$ cat src/rtl/pc_redirect_unit.sv
// Fetch-stage next-PC arbiter and PC register: picks trap / branch / jump / sequential,
// generates per-stage flush masks and holds redirects that arrive during a fetch stall.
module pc_redirect_unit #(
  parameter int unsigned     XLEN         = 32,
  parameter logic [XLEN-1:0] RESET_VECTOR = XLEN'(32'h0000_0000),
  parameter logic [XLEN-1:0] TRAP_VECTOR  = XLEN'(32'h0000_0100),
  parameter int unsigned     FLUSH_DEPTH  = 3,
  parameter int unsigned     CNT_W        = 16
) (
  input  logic                   clk,
  input  logic                   rst_n,
  input  logic                   stall,
  input  logic                   branch_taken,
  input  logic [XLEN-1:0]        branch_target,
  input  logic                   jump,
  input  logic [XLEN-1:0]        jump_target,
  input  logic                   trap,
  output logic [XLEN-1:0]        pc_out,
  output logic [XLEN-1:0]        pc_plus4,
  output logic [FLUSH_DEPTH-1:0] flush,
  output logic                   redirect,
  output logic                   misalign_err,
  output logic [CNT_W-1:0]       redirect_count
);

  localparam logic [FLUSH_DEPTH-1:0] FLUSH_NONE = '0;
  localparam logic [FLUSH_DEPTH-1:0] FLUSH_ALL  = '1;
  localparam logic [FLUSH_DEPTH-1:0] FLUSH_BR   = FLUSH_DEPTH'(2'b11);
  localparam logic [FLUSH_DEPTH-1:0] FLUSH_JMP  = FLUSH_DEPTH'(1'b1);
  localparam logic [XLEN-1:0]        PC_STEP    = XLEN'(4);
  localparam logic [CNT_W-1:0]       CNT_MAX    = '1;
  localparam logic [CNT_W-1:0]       CNT_ONE    = CNT_W'(1);

  typedef enum logic {
    ST_RUN  = 1'b0,
    ST_HOLD = 1'b1
  } state_e;

  typedef enum logic [1:0] {
    SRC_SEQ    = 2'd0,
    SRC_JUMP   = 2'd1,
    SRC_BRANCH = 2'd2,
    SRC_TRAP   = 2'd3
  } src_e;

  state_e            state_q, state_d;
  logic [XLEN-1:0]   pc_q, pc_d;
  logic [XLEN-1:0]   pending_q, pending_d;
  logic [CNT_W-1:0]  cnt_q, cnt_d;

  src_e                  src_c;
  logic [XLEN-1:0]       target_c;
  logic                  misalign_c;
  logic                  accept_c;
  logic [FLUSH_DEPTH-1:0] mask_c;

  // Source arbitration; a misaligned branch/jump target is promoted to a trap.
  always_comb begin
    src_c      = SRC_SEQ;
    target_c   = TRAP_VECTOR;
    misalign_c = 1'b0;
    mask_c     = FLUSH_NONE;
    if (trap) begin
      src_c  = SRC_TRAP;
      mask_c = FLUSH_ALL;
    end else if (branch_taken) begin
      if (branch_target[1:0] != 2'b00) begin
        src_c      = SRC_TRAP;
        misalign_c = 1'b1;
        mask_c     = FLUSH_ALL;
      end else begin
        src_c    = SRC_BRANCH;
        target_c = branch_target;
        mask_c   = FLUSH_BR;
      end
    end else if (jump) begin
      if (jump_target[1:0] != 2'b00) begin
        src_c      = SRC_TRAP;
        misalign_c = 1'b1;
        mask_c     = FLUSH_ALL;
      end else begin
        src_c    = SRC_JUMP;
        target_c = jump_target;
        mask_c   = FLUSH_JMP;
      end
    end
  end

  // While holding, plain branches/jumps are wrong-path; only trap-class sources are taken.
  always_comb begin
    accept_c = 1'b0;
    if (rst_n) begin
      if (state_q == ST_RUN) accept_c = (src_c != SRC_SEQ);
      else                   accept_c = (src_c == SRC_TRAP);
    end
  end

  assign flush        = accept_c ? mask_c : FLUSH_NONE;
  assign redirect     = accept_c;
  assign misalign_err = accept_c & misalign_c;

  // Next-state / next-PC logic.
  always_comb begin
    state_d   = state_q;
    pc_d      = pc_q;
    pending_d = pending_q;
    cnt_d     = cnt_q;
    unique case (state_q)
      ST_RUN: begin
        if (accept_c) begin
          if (stall) begin
            pending_d = target_c;
            state_d   = ST_HOLD;
          end else begin
            pc_d = target_c;
          end
        end else if (!stall) begin
          pc_d = pc_q + PC_STEP;
        end
      end
      ST_HOLD: begin
        if (accept_c) pending_d = TRAP_VECTOR;
        if (!stall) begin
          pc_d    = accept_c ? TRAP_VECTOR : pending_q;
          state_d = ST_RUN;
        end
      end
      default: state_d = ST_RUN;
    endcase
    if (accept_c && (cnt_q != CNT_MAX)) cnt_d = cnt_q + CNT_ONE;
  end

  always_ff @(posedge clk or negedge rst_n) begin
    if (!rst_n) begin
      state_q   <= ST_RUN;
      pc_q      <= RESET_VECTOR;
      pending_q <= '0;
      cnt_q     <= '0;
    end else begin
      state_q   <= state_d;
      pc_q      <= pc_d;
      pending_q <= pending_d;
      cnt_q     <= cnt_d;
    end
  end

  assign pc_out         = pc_q;
  assign pc_plus4       = pc_q + PC_STEP;
  assign redirect_count = cnt_q;

endmodule

$ cat config.mk
export PLATFORM = ihp-sg13g2
export DESIGN_NAME = pc_redirect_unit
export DESIGN_NICKNAME = d
export VERILOG_FILES = /design/src/rtl/pc_redirect_unit.sv
export SDC_FILE = /design/constraint.sdc
export NUM_CORES = 1
export LEC_CHECK = 0
export BUFFER_PORTS_ARGS = -buffer_cell sg13g2_buf_2
export CAP_MARGIN = 20
export CORE_MARGIN = 20
export CORE_UTILIZATION = 50
export DETAILED_ROUTE_END_ITERATION = 10
export GPL_ROUTABILITY_DRIVEN = 1
export HOLD_SLACK_MARGIN = 0.06
export PLACE_DENSITY = 0.84
export SLEW_MARGIN = 25
export SYNTH_ARGS = -nofsm -noshare
export SYNTH_HDL_FRONTEND = slang
export SYNTH_SLANG_ARGS = --single-unit
$ cat constraint.sdc
create_clock -name clk -period 2 [get_ports clk]
set_clock_uncertainty 0.15 [all_clocks]
set_input_delay 0.3 -clock clk [delete_from_list [all_inputs] [get_ports clk]]
set_output_delay 0.3 -clock clk [all_outputs]
set_load 0.005 [all_outputs]
-- Yosys cells after proc, flatten, opt, wreduce, memory -nomap -nowiden
Cells that the tools add are included.
- register bits: 81
- bits of input ports: 70
- output and inout bits: 85
- logic and storage cells: 55
- $add $sub $neg: 2
- equality and inequality tests: 6
- mux-type cells: 35
- bitwise operators: 2
- reductions and logical operators: 6
- operator list (kind ; number):
    $mux W32 ; 12
    $pmux W32 S2 ; 2
    $add A32 B3 Y32 const B ; 1
    $mux W3 ; 6
    $add A16 B1 Y16 const B ; 1
    $ne A16 B16 Y1 const B ; 1
    $mux W1 ; 10
    $mux W2 ; 4
    $ne A2 B2 Y1 const B ; 4
    $reduce_bool A2 Y1 ; 3
    $reduce_and A2 Y1 ; 2
    $eq A2 B2 Y1 const B ; 1
    $pmux W1 S2 ; 1
    $and A1 B1 Y1 ; 1
    $logic_and A1 B1 Y1 ; 1
    $not A1 Y1 ; 1

-- Depth between registers and ports, before layout
Gate-level depths: netlist (run 1).
- word-level depth: 11
- depth in mapped cells: 10
- depth with buffers taken out: 8

-- Least setup slack after synthesis (run 1)
Ideal clock, no wire load.
- kind: input-to-output
- start point: in branch_taken
- end point: out flush[1]
- arrival time: 1.219 ns
- slack: 0.331 ns
- stages on the path: 9
- path buffers: 4
- cells stage by stage: buf_4 > nor2b_1 > a221oi_1 > or2_1 > buf_4 > inv_1 > buf_2 > buf_2 > and2_1
- longest elaborated chain between the ends: 6
- elaborated cells between the ends (all ways): 9
- classes of those cells: 1 x eq/ne; 7 x mux; 1 x reduce/logical
- RTL lines (what ; RTL line ; source):
    from (decl) ; 13 ; input logic branch_taken,
    $mux W2 (*) ; 66 ; end else if (branch_taken) begin
    $mux W2 (*) ; 63 ; if (trap) begin
    $eq A2 B2 Y1 or $reduce_bool A2 Y1 (tied branches) ; 94, 93 ;
    $mux W1 (*) ; 93 ; if (state_q == ST_RUN) accept_c = (src_c != SRC_SEQ);
    $mux W1 (*) ; 92 ; if (rst_n) begin
    net redirect ; 21 ; output logic redirect,
    $mux W3 (*) ; 98 ; assign flush = accept_c ? mask_c : FLUSH_NONE;
    to (decl) ; 20 ; output logic [FLUSH_DEPTH-1:0] flush,
Mark *: on every way through the listed nets, which the timed path passes. The rest lies on a longest branch.

-- Worst setup path in the final report (run 1)
- start point: reg pc_q[2] (netlist: pc_out[2])
- end point: out pc_plus4[31]
- longest elaborated chain between the ends: 1
- RTL lines (what ; RTL line ; source):
    from (decl) ; 47 ; logic [XLEN-1:0] pc_q, pc_d;
    from (signal assigned) ; 141 ; pc_q <= pc_d;
    $add A32 B3 Y32 ; 148 ; assign pc_plus4 = pc_q + PC_STEP;
    to (decl) ; 19 ; output logic [XLEN-1:0] pc_plus4,
No other way between the ends.

==> summary.md, run 1 <==
| Metric | Value |
|---|---|
| Initial Util | 51.90% |
| Cells after Synth | 591 |
| Clock slew at reported path FFs | 0.03 ns |
| Sequential share of the synthesized area | 44.76% |
| Max stage delay on crit path | 0.22 ns |
| Post-synth cell types | 30 |
| I/O Pins | 155 |
| Max-fanout violation count | 1 |
| Status | finished, violations left |
| Tcrit/Tclk final | 100.6% |
| Final ANT Viol Nets | 0 |
| Worst-margin pin slew | 0.3207 ns |
| Drt total wl | 24050 um |
| Final Core Density | 64.82% |
| Comb pwr share | 16.2% |
| Crit path launch type | register |
| CP most frequent cell | and4_2 |
| Cell internal pwr | 3348 uW |
| CTS Hold Bufs | 0 |
| Final instance area | 0.01108 mm2 |
| Height of the die | 173.2 um |
| Flops & latches, synth | 81 |
| Routability congestion estimate | 0.5524 |
| Sequential power share | 58.6% |
| RSZ-0062 raised after global routing | true |
| Clock share of power | 25.3% |
| Aggregate global-route resource usage | 10.47% |
| Routed len/inst | 29.12 um |
| Initial antenna violation count | 0 |
| Pin count of the biggest net entering global routing | 17 |
| Data arrival, critical path | 1.56 ns |
| Final setup violation count | 3 |
| Num Clock Sinks | 81 |
| First-pass DRT Iterations | 5 |
| Tapcells | 0 |
| Max-Cap Viols | 0 |
| Leakage power | 0.4435 uW |
| Slowest CP cell | dfrbpq_2 |
| Worst VDD drop | 25.08 mV |
| Share of cells above drive strength 1 | 25.54% |
| Placed Cells | 766 |
| Synthesis Warnings | 1 |
| Die width | 173.2 um |
| Min Tclk post-route | 2.012 ns |
| Mean Syn Cell Area | 15.01 um2 |
| Num rows | 34 |
| Crit Path Class | register to output pin |
| Root buf cell | buf_4 |
| Area Growth Syn to Fin | 24.90% |
| CP Data Required Time | 1.55 ns |
| Crit-path max FO | 6 |
| Overflow after GRT | 0 |
| Min-delay worst type | input port to register |
| Post-placement cell area | 0.01030 mm2 |
| Number of global-route vias before repair | 5151 |
| Cell area after synthesis | 0.008869 mm2 |
| NetSw | 961.6 uW |
| Final Net Count | 883 |
| Port bufs | 154 |
| Ant. Diodes | 0 |
| First-pass GRT wire length | 36160 um |
| CTS max path bufs | 2 |
| Power Dens Cells | 389.1 mW/mm2 |
| Slew headroom | 87.21% |
| CP endpoint kind | output pin |
| CTS tree | done |
| DR vias/cell | 6.475 |
| DR iter-0 viols | 430 |
| Via Count | 5348 |
| Layout Cells excl Fill | 826 |
| Worst setup margin | -0.01224 ns |
| Max Freq | 497.0 MHz |
| DRC | 0 |
| Tot Pwr | 4310 uW |
| Failing checks | fanout limit, setup timing |
| CTS Buf Count | 17 |
| Net Sw Frac | 22.31% |
| Net Count, Synth | 661 |
| Skew-Pair Late Insertion Delay | 0.34 ns |
| Count of final hold-check violations | 0 |
| Crit-path cells | and4_2, and4_1, and4_2, nand3_1, xnor2_1, buf_2 |
| HPWL Detailed | 19140 um |
| Core ar. | 0.01709 mm2 |
| Worst R2R Setup Slack | 0.28 ns |
| Die ar. | 0.02999 mm2 |
| Pins Over Slew Limit | 0 |
| H-tree levels | 4 |
==> logic make-up after synthesis <==
group,synth area share [%]
AND/OR/NAND/NOR,18.64
AO/OA/AOI/OAI,21.15
multiplexers,0.2046
buffers and inverters,8.698
flip-flops,44.76
XOR/XNOR,6.549
==> cell usage in the layout, fill, tap and decap left out, drive strengths merged, types with 9 or more instances in the layout <==
master | Yosys | final
a21oi | 24 | 24
a22oi | 75 | 75
and2 | 13 | 13
and3 | 9 | 9
and4 | 10 | 10
buf | 52 | 272
dfrbpq | 81 | 81
inv | 49 | 64
nand2 | 30 | 30
nand3 | 9 | 9
nand4 | 13 | 13
nor2 | 58 | 58
nor2b | 13 | 13
o21ai | 69 | 69
xnor2 | 33 | 33
==> state kept, by name (all words and copies together), names as in the netlist <==
signal          count
state_q             1
pc_out             32
pending_q          32
redirect_count     16
==> per-layer routing <==
metal | wire length, um | up-vias | GRT usage, %
Metal5 | 0 | - | 0
Metal4 | 1423 | 0 | 0.3893
Metal1 | - | 2595 | -
Metal3 | 10080 | 233 | 15.47
Metal2 | 12550 | 2520 | 27.52
==> power by group through the flow <==
stage / clock [uW] / combinational (uW) / sequential, uW
after global routing: 1160 / 767 / 2540
after global placement: 0 / 644 / 2530
after floorplan: 0 / 331 / 2510
after detailed placement: 0 / 663 / 2540
after CTS: 1090 / 676 / 2530
final: 1090 / 696 / 2520
==> critical path, delay by kind of cell (launching register included) <==
| kind | cells | cell delay [ns] |
|---|---|---|
| simple gates | 4 | 0.77 |
| flops | 1 | 0.22 |
| xor+xnor | 1 | 0.14 |
| buf+inv | 1 | 0.09 |
==> synthesized netlist by cell type <==
cell type	instances	area, um2
a221oi_1	8	116.1
nand4_1	13	141.5
nor3_1	5	45.36
buf_8	6	141.5
buf_4	2	29.03
nand2_1	29	210.5
nor2_1	58	420.9
mux2_1	1	18.14
a22oi_1	75	813.6
buf_1	36	261.3
dfrbpq_1	81	3968
o21ai_1	69	626.0
nand2b_1	8	72.58
and4_2	1	16.33
or2_1	6	54.43
a21oi_1	24	217.7
xor2_1	7	101.6
or3_1	1	12.70
nand3b_1	4	50.80
inv_1	49	266.7
nor2b_1	13	117.9
and3_1	9	114.3
and2_1	13	117.9
nor4_1	5	54.43
nand2_2	1	10.89
and4_1	9	130.6
nand3_1	9	81.65
buf_2	8	72.58
xnor2_1	33	479.0
a21o_1	8	101.6
==> final cells by class <==
cell class | instances | area (um2)
inverters | 49 | 266.7
clock inverters | 15 | 81.65
clock buffers | 17 | 391.9
fillers | 868 | 6011
repair buffers | 255 | 2168
multi-input cells | 409 | 4175
flip-flops and latches | 81 | 3993
==> worst paths after layout <==
kind	startpoint	endpoint	cells past startpoint
hold reg to reg	pending_q[0]	pending_q[0]	1
setup / recovery	pc_out[2]	pc_plus4[31]	6
max in group asynchronous	rst_n	pending_q[30]	5
hold / removal	jump_target[13]	pending_q[13]	3
min in group asynchronous	rst_n	redirect_count[6]	2
setup reg to reg	pc_out[2]	pc_out[31]	7
==> per-stage QoR <==
step           hold WS, ns  setup TNS, ns  worst slack, ns
2_1_floorplan       0.1045              0           0.3315
3_3_place_gp        0.1146              0           0.2170
3_5_place_dp        0.1163              0           0.1365
4_1_cts             0.1060      -0.006403        -0.006403
5_1_grt             0.1016        -0.7499          -0.1147
6_report            0.1161       -0.01907         -0.01224
==> timing repair <==
action / in CTS / in global routing
setup endpoints to repair: 16 / 15
pin swaps: 7 / 11
setup buffers: 12 / 16
resized for setup: 22 / 9
No activity file was read; power rests on OpenSTA's default activity.
==> inputs of run 2 (changes only) <==
--- a/config.mk
+++ b/config.mk
@@ -7,12 +7,14 @@
 export LEC_CHECK = 0
 export BUFFER_PORTS_ARGS = -buffer_cell sg13g2_buf_2
 export CAP_MARGIN = 20
+export CELL_PAD_IN_SITES_DETAIL_PLACEMENT = 0
+export CELL_PAD_IN_SITES_GLOBAL_PLACEMENT = 1
 export CORE_MARGIN = 20
-export CORE_UTILIZATION = 50
+export CORE_UTILIZATION = 41
 export DETAILED_ROUTE_END_ITERATION = 10
 export GPL_ROUTABILITY_DRIVEN = 1
 export HOLD_SLACK_MARGIN = 0.06
-export PLACE_DENSITY = 0.84
+export PLACE_DENSITY = 0.89
 export SLEW_MARGIN = 25
 export SYNTH_ARGS = -nofsm -noshare
 export SYNTH_HDL_FRONTEND = slang
==> run 2 against run 1 <==
The flow still finishes with violations (fanout limit, setup timing). Clock power is 64% higher. Die area increased by 17%. Sequential power about the same. Count of clock-buffer cells in the layout unchanged. Non-clock buffer count down 5. Register-to-register slack about the same. Power up 16%. Worst setup slack gained 0.0096 ns. Fmax up 0.48%. Hold slack gained 0.0099 ns. Largest power group unchanged. Highest routed layer is now Metal5.
==> summary.md, run 2 (same netlist as run 1, synthesis figures left out) <==
| Metric | Value |
|---|---|
| CP endpoint kind | output pin |
| Max Freq | 499.3 MHz |
| Worst-margin pin slew | 0.3765 ns |
| Reg2reg path depth | 7 |
| CTS Buf Count | 17 |
| DRC | 0 |
| RSZ-0062 raised after global routing | true |
| I/O Pins | 155 |
| Filler cells | 1233 |
| Power Dens Cells | 438.6 mW/mm2 |
| Crit path launch type | register |
| FF+latch area | 0.003990 mm2 |
| CTS tree | done |
| Max-fanout violation count | 1 |
| Root buf cell | buf_8 |
| Final ANT Viol Nets | 0 |
| Data arrival, critical path | 1.55 ns |
| Tcrit/Tclk final | 100.1% |
| Pin count of the biggest net entering global routing | 17 |
| Height of the die | 187.1 um |
| Crit-path max FO | 5 |
| First-pass DRT Iterations | 4 |
| Setup_tns | -0.002655 ns |
| Count of final hold-check violations | 0 |
| Leakage power | 0.6661 uW |
| Pins Over Slew Limit | 0 |
| Num Clock Sinks | 81 |
| Worst VDD drop | 4.641 mV |
| Die ar. | 0.03500 mm2 |
| Routed len/inst | 30.24 um |
| CP Data Required Time | 1.55 ns |
| Commonest non-fill, non-tap cell in the layout | buf_2 |
| Port bufs | 154 |
| Initial Util | 42.04% |
| Multi-input gate area | 0.004177 mm2 |
| Area Growth Syn to Fin | 28.83% |
| Final Net Count | 878 |
| Number of global-route vias before repair | 5116 |
| Routability congestion estimate | 0.5127 |
| Crit path to | pc_plus4[31] |
| Final instance area | 0.01143 mm2 |
| DR iter-0 viols | 326 |
| RR Endpoint | pc_out[31] |
| Drt total wl | 24820 um |
| Crit Path Class | register to output pin |
| Worst r2r src | pc_out[3] |
| H-tree levels | 4 |
| Overflow after GRT | 0 |
| Min Tclk post-route | 2.003 ns |
| Worst setup margin | -0.002655 ns |
| Metal4 Wirelength | 1255 um |
| Ant. Diodes | 0 |
| Wl on Metal2 | 13260 um |
| Worst R2R Setup Slack | 0.29 ns |
| Share of cells above drive strength 1 | 25.94% |
| Die width | 187.1 um |
| HPWL Detailed | 19840 um |
| Clock slew at reported path FFs | 0.03 ns |
| Num rows | 38 |
| Final Core Density | 54.15% |
| Post-placement cell area | 0.01036 mm2 |
| Crit path from | pc_out[3] |
| Status | finished, violations left |
| Core ar. | 0.02110 mm2 |
| Failing checks | fanout limit, setup timing |
| Most frequent cells in the layout | buf_2, buf_1, a22oi_1 |
| First-pass GRT wire length | 36410 um |
| Slew headroom | 84.98% |
| Final setup violation count | 1 |
| Skew-Pair Late Insertion Delay | 0.30 ns |
| Routed wl Metal3 | 10280 um |
| Via Count | 5208 |
| Max-Cap Viols | 0 |
| Min-delay worst type | register to register |
| DR vias/cell | 6.343 |
| CTS max path bufs | 2 |
| Initial antenna violation count | 0 |
| Hold WS | 0.1259 ns |
| Tapcells | 0 |
| Aggregate global-route resource usage | 9.346% |
## run 2: changes by cell type in the layout (fill, tap and decap cells not counted)
cell and change:
buf_16 +16, and4_1 -1, buf_4 +2, dlygate4sd3_1 +1, and3_1 -1, buf_1 -8, buf_8 -15, buf_2 -1
dfrbpq_1 +2, and3_2 +1, dfrbpq_2 -2, and4_2 +1
## run 2: what timing repair did
action / CTS / global route
setup buffers: 3 / 16
endpoints found under the setup margin: 10 / 8
pin swaps: 4 / 10
hold buffers: 0 / 1
resized for setup: 17 / 12
hold endpoints to repair: 0 / 1
## run 2: routing by layer
layer   vias up  GRT usage [%]  part of all wire, %
Metal1     2584              -                    -
Metal2     2441          24.64                   53
Metal3      181          13.86                   41
Metal4        2         0.1037                  5.1
Metal5        -              0                 0.10
## run 2: worst min path at each step
| stage | startpoint | to | cells past startpoint |
|---|---|---|---|
| after CTS | rst_n | pc_out[0] | 1 |
| after detailed placement | pending_q[1] | pending_q[1] | 1 |
| final | pending_q[1] | pending_q[1] | 1 |
| after floorplan | pending_q[0] | pending_q[0] | 1 |
| after global placement | pending_q[0] | pending_q[0] | 1 |
| after global routing | jump_target[13] | pending_q[13] | 3 |
## run 2: power by group
group	internal [uW]	switching, uW
Sequential	2410	117
Combinational	323	378
Clock	1220	567
## run 2: critical path, cell delays in order (launching register included)
cell      delay [ns]
dfrbpq_2        0.20
and4_2          0.22
and4_2          0.24
and4_2          0.19
nand3_1         0.17
xnor2_1         0.14
buf_2           0.09
## run 2: per-stage QoR
stage / std cells / total power [uW] / setup slack, ns
floorplan: 591 / 2840 / 0.3315
global placement: 769 / 3196 / 0.1891
detailed placement: 769 / 3217 / 0.1602
CTS: 804 / 5012 / -0.01232
global route: 821 / 5183 / -0.07557
finish: 821 / 5011 / -0.002655
## run 2: final cells by class
type	instances	share of cell area, %
clock inverter	15	0.7146
inverter	49	2.334
multi-input combinational	409	36.56
sequential	81	34.92
clock buffer	17	6.559
timing repair buffer	250	18.91
